<file path="src/rtl/pipe_hazard_ctrl_pkg.sv">
// Shared types for the pipeline stall/flush sequencer: state encodings (also decoded
// by the display/debug block) and per-stage control bundles.
package pipe_hazard_ctrl_pkg;

  typedef enum logic [1:0] {
    ST_RUN     = 2'd0,
    ST_MEMWAIT = 2'd1,
    ST_HALT    = 2'd2
  } pipe_state_e;

  typedef struct packed {
    logic pc_en;
    logic ifid_en;
    logic ifid_flush;
    logic idex_en;
    logic idex_flush;
    logic exmem_en;
    logic memwb_en;
  } stage_ctrl_t;

  localparam stage_ctrl_t CTRL_RUN    = 7'b110_1011;
  localparam stage_ctrl_t CTRL_FREEZE = 7'b000_0000;

endpackage

</file>
<file path="src/rtl/pipe_hazard_ctrl_if.sv">
// Hazard requests from the pipeline and the per-stage enable/flush controls back to it.
// master = pipeline datapath side, slave = hazard controller side.
interface pipe_hazard_ctrl_if;
  logic loaduse;
  logic branch_taken;
  logic jump_id;
  logic halt_req;
  logic go;
  logic mem_req;
  logic mem_ready;
  logic pc_en;
  logic ifid_en;
  logic ifid_flush;
  logic idex_en;
  logic idex_flush;
  logic exmem_en;
  logic memwb_en;
  logic halted;

  modport master (
    output loaduse, branch_taken, jump_id, halt_req, go, mem_req, mem_ready,
    input  pc_en, ifid_en, ifid_flush, idex_en, idex_flush, exmem_en, memwb_en, halted
  );

  modport slave (
    input  loaduse, branch_taken, jump_id, halt_req, go, mem_req, mem_ready,
    output pc_en, ifid_en, ifid_flush, idex_en, idex_flush, exmem_en, memwb_en, halted
  );
endinterface

</file>
<file path="src/rtl/pipe_perf_cnt.sv">
// Enable-gated wrapping performance counter with synchronous active-low reset.
module pipe_perf_cnt #(
  parameter int CNT_W = 32
) (
  input  logic             clk,
  input  logic             rst_n,
  input  logic             en,
  output logic [CNT_W-1:0] cnt
);

  logic [CNT_W-1:0] cnt_r;

  // count qualifying cycles, wrapping naturally at 2^CNT_W
  always_ff @(posedge clk) begin
    if (!rst_n) begin
      cnt_r <= {CNT_W{1'b0}};
    end else if (en) begin
      cnt_r <= cnt_r + {{(CNT_W-1){1'b0}}, 1'b1};
    end else begin
      cnt_r <= cnt_r;
    end
  end

  assign cnt = cnt_r;

endmodule

</file>
<file path="src/rtl/pipe_hazard_ctrl.sv">
// Central stall/flush sequencer for the 5-stage pipeline (RUN/MEMWAIT/HALT).
// Performance counters are built only when PIPE_PERF_CNT_EN is defined.
module pipe_hazard_ctrl
  import pipe_hazard_ctrl_pkg::*;
#(
  parameter int CNT_W         = 32,
  parameter bit HALT_ON_RESET = 1'b0
) (
  input  logic              clk,
  input  logic              rst_n,
  pipe_hazard_ctrl_if.slave hz,
  output logic [CNT_W-1:0]  cycle_cnt,
  output logic [CNT_W-1:0]  stall_cnt,
  output logic [CNT_W-1:0]  flush_cnt,
  output logic [CNT_W-1:0]  memwait_cnt
);

  localparam pipe_state_e RESET_ST = HALT_ON_RESET ? ST_HALT : ST_RUN;

  pipe_state_e state_r;
  pipe_state_e state_nxt_s;
  logic        go_q_r;
  stage_ctrl_t ctrl_s;
  logic        halted_s;
  logic        stall_s;
  logic        redirect_s;
  logic        frozen_s;
  logic        active_s;

  // state register and go edge detector
  always_ff @(posedge clk) begin
    if (!rst_n) begin
      state_r <= RESET_ST;
      go_q_r  <= 1'b0;
    end else begin
      state_r <= state_nxt_s;
      go_q_r  <= hz.go;
    end
  end

  // next state and stage controls; a halt request waits for an outstanding access
  always_comb begin
    ctrl_s      = CTRL_RUN;
    halted_s    = 1'b0;
    state_nxt_s = state_r;
    stall_s     = 1'b0;
    redirect_s  = 1'b0;
    frozen_s    = 1'b0;
    if (!rst_n) begin
      ctrl_s      = CTRL_FREEZE;
      state_nxt_s = RESET_ST;
    end else begin
      case (state_r)
        ST_HALT: begin
          ctrl_s   = CTRL_FREEZE;
          halted_s = 1'b1;
          if (hz.go && !go_q_r) begin
            state_nxt_s = ST_RUN;
          end else begin
            state_nxt_s = ST_HALT;
          end
        end
        ST_RUN, ST_MEMWAIT: begin
          if ((state_r == ST_MEMWAIT) && !hz.mem_ready) begin
            ctrl_s      = CTRL_FREEZE;
            frozen_s    = 1'b1;
            state_nxt_s = ST_MEMWAIT;
          end else if (hz.halt_req) begin
            ctrl_s      = CTRL_FREEZE;
            state_nxt_s = ST_HALT;
          end else if ((state_r == ST_RUN) && hz.mem_req && !hz.mem_ready) begin
            ctrl_s      = CTRL_FREEZE;
            frozen_s    = 1'b1;
            state_nxt_s = ST_MEMWAIT;
          end else if (hz.branch_taken) begin
            ctrl_s.ifid_flush = 1'b1;
            ctrl_s.idex_flush = 1'b1;
            redirect_s        = 1'b1;
            state_nxt_s       = ST_RUN;
          end else if (hz.loaduse) begin
            ctrl_s.pc_en      = 1'b0;
            ctrl_s.ifid_en    = 1'b0;
            ctrl_s.idex_flush = 1'b1;
            stall_s           = 1'b1;
            state_nxt_s       = ST_RUN;
          end else if (hz.jump_id) begin
            ctrl_s.ifid_flush = 1'b1;
            redirect_s        = 1'b1;
            state_nxt_s       = ST_RUN;
          end else begin
            state_nxt_s = ST_RUN;
          end
        end
        default: begin
          ctrl_s      = CTRL_FREEZE;
          state_nxt_s = RESET_ST;
        end
      endcase
    end
  end

  assign active_s = rst_n && ((state_r == ST_RUN) || (state_r == ST_MEMWAIT));

  assign hz.pc_en      = ctrl_s.pc_en;
  assign hz.ifid_en    = ctrl_s.ifid_en;
  assign hz.ifid_flush = ctrl_s.ifid_flush;
  assign hz.idex_en    = ctrl_s.idex_en;
  assign hz.idex_flush = ctrl_s.idex_flush;
  assign hz.exmem_en   = ctrl_s.exmem_en;
  assign hz.memwb_en   = ctrl_s.memwb_en;
  assign hz.halted     = halted_s;

`ifdef PIPE_PERF_CNT_EN
  pipe_perf_cnt #(.CNT_W(CNT_W)) u_cycle_cnt (
    .clk(clk), .rst_n(rst_n), .en(active_s), .cnt(cycle_cnt)
  );
  pipe_perf_cnt #(.CNT_W(CNT_W)) u_stall_cnt (
    .clk(clk), .rst_n(rst_n), .en(stall_s), .cnt(stall_cnt)
  );
  pipe_perf_cnt #(.CNT_W(CNT_W)) u_flush_cnt (
    .clk(clk), .rst_n(rst_n), .en(redirect_s), .cnt(flush_cnt)
  );
  pipe_perf_cnt #(.CNT_W(CNT_W)) u_memwait_cnt (
    .clk(clk), .rst_n(rst_n), .en(frozen_s), .cnt(memwait_cnt)
  );
`else
  logic unused_perf_s;
  assign unused_perf_s = ^{active_s, stall_s, redirect_s, frozen_s};
  assign cycle_cnt     = {CNT_W{1'b0}};
  assign stall_cnt     = {CNT_W{1'b0}};
  assign flush_cnt     = {CNT_W{1'b0}};
  assign memwait_cnt   = {CNT_W{1'b0}};
`endif

endmodule

</file>
<file path="src/flat_wrapper.sv">
// flat-port wrapper written by rule: the top's interface ports become plain ports
module pipe_hazard_ctrl_flat import pipe_hazard_ctrl_pkg::*;
#(
  parameter int CNT_W         = 32,
  parameter bit HALT_ON_RESET = 1'b0
)
  (clk, rst_n, cycle_cnt, stall_cnt, flush_cnt, memwait_cnt, hz_loaduse, hz_branch_taken, hz_jump_id, hz_halt_req, hz_go, hz_mem_req, hz_mem_ready, hz_pc_en, hz_ifid_en, hz_ifid_flush, hz_idex_en, hz_idex_flush, hz_exmem_en, hz_memwb_en, hz_halted);
  pipe_hazard_ctrl_if hz_i ();
  input  logic clk;
  input  logic rst_n;
  output logic [CNT_W-1:0] cycle_cnt;
  output logic [CNT_W-1:0] stall_cnt;
  output logic [CNT_W-1:0] flush_cnt;
  output logic [CNT_W-1:0] memwait_cnt;
  input wire logic [$bits(hz_i.loaduse)-1:0] hz_loaduse;
  input wire logic [$bits(hz_i.branch_taken)-1:0] hz_branch_taken;
  input wire logic [$bits(hz_i.jump_id)-1:0] hz_jump_id;
  input wire logic [$bits(hz_i.halt_req)-1:0] hz_halt_req;
  input wire logic [$bits(hz_i.go)-1:0] hz_go;
  input wire logic [$bits(hz_i.mem_req)-1:0] hz_mem_req;
  input wire logic [$bits(hz_i.mem_ready)-1:0] hz_mem_ready;
  output wire logic [$bits(hz_i.pc_en)-1:0] hz_pc_en;
  output wire logic [$bits(hz_i.ifid_en)-1:0] hz_ifid_en;
  output wire logic [$bits(hz_i.ifid_flush)-1:0] hz_ifid_flush;
  output wire logic [$bits(hz_i.idex_en)-1:0] hz_idex_en;
  output wire logic [$bits(hz_i.idex_flush)-1:0] hz_idex_flush;
  output wire logic [$bits(hz_i.exmem_en)-1:0] hz_exmem_en;
  output wire logic [$bits(hz_i.memwb_en)-1:0] hz_memwb_en;
  output wire logic [$bits(hz_i.halted)-1:0] hz_halted;
  assign hz_i.loaduse = hz_loaduse;
  assign hz_i.branch_taken = hz_branch_taken;
  assign hz_i.jump_id = hz_jump_id;
  assign hz_i.halt_req = hz_halt_req;
  assign hz_i.go = hz_go;
  assign hz_i.mem_req = hz_mem_req;
  assign hz_i.mem_ready = hz_mem_ready;
  assign hz_pc_en = hz_i.pc_en;
  assign hz_ifid_en = hz_i.ifid_en;
  assign hz_ifid_flush = hz_i.ifid_flush;
  assign hz_idex_en = hz_i.idex_en;
  assign hz_idex_flush = hz_i.idex_flush;
  assign hz_exmem_en = hz_i.exmem_en;
  assign hz_memwb_en = hz_i.memwb_en;
  assign hz_halted = hz_i.halted;
  pipe_hazard_ctrl #(.CNT_W(CNT_W), .HALT_ON_RESET(HALT_ON_RESET)) u_core (.clk(clk), .rst_n(rst_n), .hz(hz_i), .cycle_cnt(cycle_cnt), .stall_cnt(stall_cnt), .flush_cnt(flush_cnt), .memwait_cnt(memwait_cnt));
endmodule
</file>
<file path="config.mk">
export PLATFORM = asap7
export DESIGN_NAME = pipe_hazard_ctrl_flat
export DESIGN_NICKNAME = d
export VERILOG_FILES = /design/src/rtl/pipe_hazard_ctrl_pkg.sv /design/src/rtl/pipe_hazard_ctrl_if.sv /design/src/rtl/pipe_perf_cnt.sv /design/src/rtl/pipe_hazard_ctrl.sv /design/src/flat_wrapper.sv
export SDC_FILE = /design/constraint.sdc
export NUM_CORES = 1
export LEC_CHECK = 0
export ABC_AREA = 1
export BUFFER_PORTS_ARGS = -buffer_cell BUFx2_ASAP7_75t_R
export CORE_ASPECT_RATIO = 0.7
export CORE_MARGIN = 0.5
export CORE_UTILIZATION = 34
export CORNER = BC
export DETAILED_ROUTE_END_ITERATION = 6
export PLACE_DENSITY = 0.85
export SETUP_SLACK_MARGIN = 5.0
export SYNTH_ARGS = -nofsm -noshare
export SYNTH_HDL_FRONTEND = slang
export SYNTH_SLANG_ARGS = --single-unit
</file>
<file path="constraint.sdc">
# times in ps, capacitances in fF
create_clock -name clk -period 188 [get_ports clk]
set_clock_uncertainty 15 [all_clocks]
set_input_delay 18.8 -clock clk [delete_from_list [all_inputs] [get_ports clk]]
set_output_delay 18.8 -clock clk [all_outputs]
set_load 5 [all_outputs]
</file>
==> results of run 1 <==
stage by stage:
stage	hold slack, ps	total power, mW	cell area (um^2)	setup slack, ps
2_1_floorplan	5.95	0.214	19.1	14.1
3_3_place_gp	20.0	0.163	11.8	29.2
3_5_place_dp	19.8	0.163	11.8	27.5
4_1_cts	5.43	0.205	12.4	5.63
5_1_grt	6.34	0.215	12.5	3.59
6_report	5.71	0.209	12.5	9.51
power by group through the flow:
| stage | Clock, mW | Sequential, mW | Combinational (mW) |
|---|---|---|---|
| floorplan | 0 | 0.0282 | 0.186 |
| global placement | 0 | 0.0282 | 0.135 |
| detailed placement | 0 | 0.0283 | 0.135 |
| CTS | 0.0405 | 0.0281 | 0.136 |
| global route | 0.0422 | 0.0279 | 0.145 |
| finish | 0.0398 | 0.0278 | 0.141 |
kinds of logic (layout without fill, tap and decap cells):
| family | after synthesis | after routing | synth area share [%] |
|---|---|---|---|
| compound gates | 4 | 4 | 3.34 |
| simple gates | 20 | 20 | 16.8 |
| flops | 3 | 3 | 6.46 |
| buf+inv | 137 | 30 | 73.1 |
| other cells | 1 | 128 | 0.323 |
state kept, by name, indices dropped and copies added (netlist names):
name	flops
u_core.state_r	2
u_core.go_q_r	1
worst max path at each step:
stage                            from           to  slack, ps  cells past startpoint
floorplan           u_core.state_r[1]   hz_idex_en         14                      3
global placement    u_core.state_r[1]  hz_exmem_en         29                      3
detailed placement  u_core.state_r[1]  hz_memwb_en         27                      3
CTS                 u_core.state_r[1]  hz_memwb_en          6                      4
global route        u_core.state_r[0]  hz_memwb_en          4                      5
finish              u_core.state_r[0]  hz_memwb_en         10                      5
layout by cell type, fill, tap and decap left out:
cell / Yosys / final
TIELOx1: 1 / 128
BUFx2: 131 / 17
BUFx3: 0 / 7
NAND2x1: 5 / 5
NOR2x1: 4 / 4
INVx1: 3 / 3
NOR2x2: 3 / 3
NOR3x1: 3 / 3
AND2x2: 3 / 3
AOI21x1: 2 / 2
DFFHQNx2: 0 / 2
NAND3x1: 1 / 1
INVx2: 1 / 1
NAND2x2: 1 / 1
INVx4: 1 / 1
OA21x2: 1 / 1
INVx3: 1 / 1
OAI21x1: 1 / 1
DFFHQNx1: 3 / 1
tightest hold or removal path: cells and delay by family:
kind | cells | cell delay (ps)
buffers and inverters | 1 | 12
and+or+nand+nor | 2 | 16
AOI/OAI and AO/OA | 1 | 6
cell type report:
type / instances / area [um^2]
Tap cell: 38 / 1.11
Clock buffer: 4 / 0.292
Multi-Input combinational cell: 24 / 2.73
Tie cell: 128 / 5.60
Sequential cell: 3 / 0.904
Timing Repair Buffer: 20 / 1.56
Inverter: 6 / 0.350
Fill cell: 195 / 25.7
per-layer routing:
metal	wire (um)	GRT usage, %
M2	38	4.49
M3	63	6.42
M4	37	2.33
M5	51	7.80
M6	0	0
M7	0	0
timing repair:
| action | CTS | global route |
|---|---|---|
| hold endpoints to repair | 1 | 0 |
| gates resized for setup | 2 | 5 |
| setup buffers | 1 | 1 |
| hold buffers | 2 | 0 |
| endpoints found under the setup margin | 7 | 5 |
| pin swaps | 1 | 0 |
==> run_results.csv, run 1 <==
group,metric,value,unit
synthesis,ys.flop_type,"DFFHQNx1",
setup_path,crit_chain,"INVx4, NOR2x2, NOR2x2, NOR2x1, BUFx3",
sta,tns,0,ps
synthesis,avgSynthCellArea,0.0821,um^2
clock_network,path_clk_slew,7,ps
hold_path,whs_path_depth,4,
sta,report.final.slew_viol_count,0,
sta,fmax,5600,MHz
finish,syn_to_final_growth,-7.43,%
power,netSwitchingFraction,66.6,%
outcome,status,"finished clean",
setup_path,path_common_cell,"NOR2x2",
setup_path,crit_fanout,5,
synthesis,seq_area_frac_synth,6.46,%
sta,hold_viol,0,
drt,first_pass_iters,1,
finish,final_util,32.8,%
die,dieArea,53.7,um^2
clock_network,cts.path.max_buffers,2,
clock_network,clockRootBuffer,"BUFx2",
synthesis,synthTopCellsByCount,"BUFx2, NAND2x1, NOR2x1",
drt,wl,190,um
synthesis,yosys_warnings,1,
setup_path,crit_type,"register to output pin",
power,p_leak,4.09,nW
power,intPower,0.0697,mW
die,start_util,35.4,%
placement,portBuffers,16,
die,io_pins,145,
setup_path,cp_num_buf_inv,2,
sta,period_needed,178,ps
placement,hpwl,179,um
global_route,grt_start_max_net_pins,6,
clock_network,cts_tree,"built",
die,fp-row-count,19,
drt,drc_errors,0,
power,powerDensity,16700,nW/um^2
finish,final_cells,223,
global_route,grt_pass1_vias,893,
global_route,grt_usage,4.10,%
global_route,grt_overflow,0,
synthesis,syn-cell-area,13.5,um^2
sta,rsz0062_at_grt,"true",
synthesis,syn-instance-count,165,
finish,n_antenna_cell,0,
sta,slew_headroom,86.6,%
finish,nets,195,
global_route,grt_pass1_wl,285,um
synthesis,synth_top_cell_by_area,"BUFx2",
sta,setup_viol,0,
setup_path,critPathCaptureType,"output pin",
sta,worst_pin_slew,42.8,ps
power,seqPwrFrac,13.3,%
drt,antenna_left,0,
setup_path,cp.required,154,ps
setup_path,reg2regPathDepth,4,
clock_network,cts.sinks,3,
hold_path,hold_path.class,"primary input to register",
drt,vias_per_cell,3.73,
setup_path,crit_family,"flip-flops",
run,max-cap-violations,0,
synthesis,synth_top_area_share,70.5,%
finish,drive_gt1_share,20.0,%
die,core,38.2,um^2
power,switchingPower,0.139,mW
drt,wire_per_inst,0.852,um
hold_path,whs_endpoint,"u_core.state_r[0]",
synthesis,synthArstFlopShare,0,%
setup_path,cp.arrival,145,ps
clock_network,insertion_delay,25,ps
hold_path,min_from,"hz_halt_req",
power,share_comb_of_total_power,67.6,%
setup_path,worst_setup_path_start_kind,"register",
synthesis,synth.most_common_cell,"BUFx2",
power,p_clk_share,19.1,%
synthesis,ys_ff_latch,3,
clock_network,cts.htree.levels,1,
setup_path,slowest_stage,"DFFHQNx2",
die,die_x,8.54,um
die,die_h,6.28,um
clock_network,cts_made_buffers,3,
setup_path,r2r_start,"u_core.state_r[1]",
placement,dp_cells,215,
drt,drtIter0Drc,0,
setup_path,slowest_delay,46,ps
setup_path,r2r-end,"u_core.state_r[0]",
drt,vias,831,
synthesis,ys_types,17,
placement,globalplace.congestion,0.480,
synthesis,synth.area.top_cells,"BUFx2, DFFHQNx1, NOR3x1",
setup_path,r2r_slack,60,ps
power,ir_drop,2.52,mV
sta,period_share,94.9,%
Power figures use the tool's default switching activity.
==> inputs of run 2 (changes only) <==
--- a/config.mk
+++ b/config.mk
@@ -12,7 +12,7 @@
 export CORE_UTILIZATION = 34
 export CORNER = BC
 export DETAILED_ROUTE_END_ITERATION = 6
-export PLACE_DENSITY = 0.85
+export PLACE_DENSITY = 0.9
 export SETUP_SLACK_MARGIN = 5.0
 export SYNTH_ARGS = -nofsm -noshare
 export SYNTH_HDL_FRONTEND = slang
==> constraint.sdc (replaced) <==
# times in ps, capacitances in fF
create_clock -name clk -period 176 [get_ports clk]
set_clock_uncertainty 15 [all_clocks]
set_input_delay 17.6 -clock clk [delete_from_list [all_inputs] [get_ports clk]]
set_output_delay 17.6 -clock clk [all_outputs]
set_load 5 [all_outputs]
==> run 2 against run 1 <==
Effect of this change: the flow now finishes with violations (negative setup slack); non-clock buffer count is 3 higher; largest power group unchanged; setup slack worse by 9.8 ps; hold slack worse by 0.99 ps; core utilization up 1.6 points; power up 9.4%; cell area grew 4.9%; critical path type unchanged; critical path depth decreased by 1; clock power increased by 6.3%; clock-buffer cell count did not move; first-iteration DRC count stayed put.
==> run_results.csv, run 2 (same netlist as run 1, synthesis figures left out) <==
group,metric,value,unit
global_route,grt_overflow,0,
global_route,grt_start_max_net_pins,6,
drt,route.m4.wl,39,um
clock_network,cts.path.max_buffers,2,
finish,regArea,0.904,um^2
drt,vias_per_cell,3.62,
finish,top_register,"u_core.state_r",
drt,vias,819,
placement,portBuffers,16,
finish,nets,198,
die,io_pins,145,
finish,multi_input_area,2.97,um^2
outcome,status,"finished with violations",
clock_network,cts.sinks,3,
finish,largest_reg_flops,2,
sta,report.final.slew_viol_count,0,
setup_path,cp.arrival,144,ps
drt,antenna_left,0,
die,die_h,6.28,um
sta,rsz0062_at_grt,"true",
outcome,violations,"negative setup slack",
drt,wire_per_inst,0.867,um
setup_path,cp.required,143,ps
sta,hold_viol,0,
sta,slew_headroom,89.9,%
die,core,38.2,um^2
finish,n_fill_cell,197,
setup_path,crit_fanout,5,
die,fp-row-count,19,
global_route,grt_pass1_wl,299,um
hold_path,hold_path.class,"primary input to register",
drt,drtIter0Drc,0,
drt,wl_m2,37,um
power,ir_drop,2.37,mV
finish,reg_top3,"u_core.state_r x2, u_core.go_q_r x1",
finish,final_common_cell,"TIELOx1",
sta,period_share,100,%
sta,worst_pin_slew,32.3,ps
drt,first_pass_iters,1,
drt,m3_length,72,um
global_route,grt_pass1_vias,904,
die,dieArea,53.7,um^2
setup_path,crit_type,"register to output pin",
clock_network,cts_tree,"built",
finish,mostFrequentLayoutCells,"TIELOx1, BUFx2, BUFx3",
drt,drc_errors,0,
clock_network,path_clk_slew,7,ps
sta,setup_viol,3,
clock_network,cts_made_buffers,3,
finish,drive_gt1_share,22.9,%
finish,n_antenna_cell,0,
die,start_util,35.4,%
power,power,0.228,mW
finish,syn_to_final_growth,-2.91,%
setup_path,critPathCaptureType,"output pin",
drt,highest_layer,"M5",
sta,fmax,5670,MHz
run,max-cap-violations,0,
clock_network,cts.htree.levels,1,
setup_path,worst_setup_path_start_kind,"register",
placement,hpwl,183,um
clock_network,insertion_delay,25,ps
power,p_leak,4.71,nW
sta,fin_ws,-0.277,ps
clock_network,clockRootBuffer,"BUFx2",
sta,period_needed,176,ps
sta,holdWs,4.72,ps
drt,wl,196,um
placement,globalplace.congestion,0.471,
global_route,grt_usage,4.28,%
power,powerDensity,17400,nW/um^2
die,die_x,8.54,um
[run 2: changes by cell type in the layout (fill, tap and decap cells not counted)]
cell     change
NAND3x1      -1
NAND3x2      +1
BUFx4f       +2
NOR2x2       +2
BUFx2        -3
NOR2x1       -2
BUFx3        +4
[run 2: critical path, cell delays in order (launching register included)]
cell and delay, ps:
DFFHQNx2 52, NAND2x2 14, NOR2x2 19, NOR3x1 14, BUFx3 19
[run 2: power breakdown]
part,switching (mW),total (mW),internal (mW)
registers,0.00228,0.0301,0.0278
logic,0.136,0.156,0.0202
clock network,0.0127,0.0423,0.0296
total,0.151,0.228,0.0776
[run 2: worst paths after layout]
kind | startpoint | end | slack, ps | cells after the start
min | hz_halt_req | u_core.state_r[0] | 5 | 4
max reg2reg | u_core.state_r[1] | u_core.state_r[0] | 30 | 5
min reg2reg | u_core.go_q_r | u_core.state_r[1] | 35 | 3
max | u_core.state_r[1] | hz_ifid_en | -0.3 | 4
[run 2: cell type report]
type                    count  share of cell area, %
inverters                   6                   2.66
tie cells                 128                   42.6
clock buffers               4                   2.22
multi-input cells          24                   22.6
well taps                  38                   8.43
repair buffers             23                   14.6
flip-flops and latches      3                   6.87
[run 2: metal layers]
metal  up-vias  track usage, %
M1         281               -
M2         300            5.07
M3         153            7.25
M4          85            2.65
M5           0            6.76
M6           0               0
M7           -               0
[run 2: what timing repair did]
action / in CTS / in global routing
endpoints found under the hold margin: 1 / 0
resized for setup: 8 / 5
setup buffers: 4 / 1
pin swaps: 2 / 2
setup endpoints to repair: 7 / 8
hold buffers: 2 / 0
[run 2: through the flow]
step                      util, %  setup slack (ps)  setup TNS (ps)  cell area [um^2]  cells
after global routing         34.4             -4.89           -23.7              13.2    226
after detailed placement     31.3              20.6               0              12.0    215
final                        34.4            -0.277          -0.715              13.2    226
after floorplan                 -              6.66               0              19.2    292
after CTS                    33.7             0.724               0              12.9    225
after global placement       31.3              21.8               0              12.0    215
==> inputs of run 3 (changes only) <==
==> constraint.sdc (replaced) <==
# times in ps, capacitances in fF
create_clock -name clk -period 176 [get_ports clk]
set_clock_uncertainty 15 [all_clocks]
set_input_delay 0 -clock clk [delete_from_list [all_inputs] [get_ports clk]]
set_output_delay 0 -clock clk [all_outputs]
set_load 5 [all_outputs]
==> run 3 against run 2 <==
Effect of this change: the flow now finishes without violations; register-to-register slack improved by 2 ps; global-route usage shrank 0.069 points; clock power is 0.9% higher; hold slack got worse by 0.56 ps; maximum frequency grew 6.7%; critical endpoint is now hz_exmem_en; combinational power down 3%; cell area fell by 2.2%; die area is the same; sequential cell count is the same; setup slack better by 11 ps; core utilization decreased by 0.76 points.
==> run_results.csv, run 3 (same netlist as run 1, synthesis figures left out) <==
group,metric,value,unit
clock_network,cts_tree,"built",
drt,route.m4.wl,36,um
finish,syn_to_final_growth,-5.06,%
sta,tns,0,ps
setup_path,cp.required,161,ps
die,dieArea,53.7,um^2
run,max-cap-violations,0,
finish,n_antenna_cell,0,
drt,vias_per_cell,3.67,
clock_network,cts.htree.levels,1,
die,start_util,35.4,%
hold_path,whs_endpoint,"u_core.go_q_r",
setup_path,crit_type,"register to output pin",
placement,portBuffers,16,
finish,final_common_cell,"TIELOx1",
drt,wire_per_inst,0.847,um
clock_network,insertion_delay,25,ps
power,p_leak,4.06,nW
sta,holdWs,4.16,ps
drt,drc_errors,0,
setup_path,worst_setup_path_start_kind,"register",
finish,reg_top3,"u_core.state_r x2, u_core.go_q_r x1",
setup_path,r2r-end,"u_core.state_r[0]",
sta,worst_pin_slew,41.8,ps
global_route,grt_usage,4.21,%
clock_network,path_clk_slew,7,ps
setup_path,crit_family,"flip-flops",
finish,drive_gt1_share,22.0,%
finish,top_register,"u_core.state_r",
outcome,status,"finished clean",
placement,pre_cts_ws,34.1,ps
clock_network,clockRootBuffer,"BUFx2",
die,io_pins,145,
clock_network,cts.sinks,3,
finish,final_cells,229,
sta,report.final.slew_viol_count,0,
clock_network,cts.path.max_buffers,2,
power,powerDensity,17500,nW/um^2
die,die_h,6.28,um
placement,hpwl,177,um
setup_path,slowest_delay,48,ps
drt,wl,194,um
setup_path,crit_fanout,5,
drt,vias,840,
setup_path,crit_chain,"INVx4, NOR2x2, NOR2x2, NOR2x1, BUFx2",
finish,largest_reg_flops,2,
sta,fin_ws,10.8,ps
global_route,grt_overflow,0,
placement,dp_cells,215,
hold_path,min_from,"rst_n",
sta,fmax,6050,MHz
drt,wl_m2,38,um
clock_network,cts_setup_buffers,0,
hold_path,hold_path.class,"primary input to register",
drt,first_pass_iters,1,
finish,mostFrequentLayoutCells,"TIELOx1, BUFx2, NAND2x1",
die,core,38.2,um^2
setup_path,cp.arrival,150,ps
drt,antenna_left,0,
drt,drtIter0Drc,0,
global_route,grt_pass1_vias,909,
setup_path,r2r_start,"u_core.state_r[0]",
power,power,0.225,mW
placement,globalplace.congestion,0.476,
drt,highest_layer,"M5",
finish,nets,201,
drt,m3_length,72,um
setup_path,slowest_stage,"DFFHQNx1",
die,fp-row-count,19,
sta,hold_viol,0,
sta,rsz0062_at_grt,"false",
setup_path,critPathCaptureType,"output pin",
setup_path,cp_num_buf_inv,2,
sta,period_share,93.9,%
global_route,grt_pass1_wl,294,um
setup_path,r2r_slack,33,ps
die,die_x,8.54,um
sta,period_needed,165,ps
power,ir_drop,2.49,mV
global_route,grt_start_max_net_pins,6,
sta,slew_headroom,86.9,%
sta,setup_viol,0,
setup_path,path_common_cell,"NOR2x2",
hold_path,whs_path_depth,4,
setup_path,reg2regPathDepth,6,
clock_network,cts_made_buffers,3,
==> run 3: cell type report <==
cell class | instances | area (um^2)
tie | 128 | 5.60
timing repair buffer | 26 | 1.90
fill | 210 | 25.4
inverter | 6 | 0.350
clock buffer | 4 | 0.292
tap | 38 | 1.11
sequential | 3 | 0.889
multi-input combinational | 24 | 2.73
==> run 3: through the flow <==
| step | util (%) | area, um^2 |
|---|---|---|
| 5_1_grt | 33.6 | 12.9 |
| 3_3_place_gp | 30.9 | 11.8 |
| 4_1_cts | 33.6 | 12.8 |
| 3_5_place_dp | 30.9 | 11.8 |
| 2_1_floorplan | - | 19.1 |
| 6_report | 33.6 | 12.9 |
==> run 3: how the worst max path moves through the flow <==
stage | start | cells past startpoint | slack, ps | end
floorplan | u_core.state_r[1] | 3 | 21 | hz_idex_en
global placement | u_core.state_r[1] | 3 | 36 | hz_exmem_en
detailed placement | u_core.state_r[1] | 3 | 34 | hz_exmem_en
CTS | u_core.state_r[1] | 3 | 7 | hz_exmem_en
global route | u_core.state_r[0] | 5 | 6 | hz_exmem_en
finish | u_core.state_r[0] | 5 | 11 | hz_exmem_en
==> run 3: routing by layer <==
layer  global-route usage, %  up-vias
M5                      7.16        0
M4                      2.33       89
M7                         0        -
M6                         0        0
M1                         -      288
M2                      4.85      309
M3                      7.07      154
==> run 3: worst register-to-register path, delay by kind of cell (launching register included) <==
family / cells / stage delay, ps
flops: 1 / 48
buf+inv: 3 / 44
compound gates: 1 / 14
simple gates: 2 / 13
==> run 3: power by group <==
part / switching [mW] / internal (mW) / total [mW]
Combinational: 0.134 / 0.0179 / 0.152
Sequential: 0.00229 / 0.0278 / 0.0301
Clock: 0.0131 / 0.0296 / 0.0427
==> run 3: repair_timing <==
action | CTS | global route
hold buffers | 10 | 0
resized for setup | 0 | 1
endpoints found under the setup margin | 0 | 5
hold endpoints to repair | 3 | 0
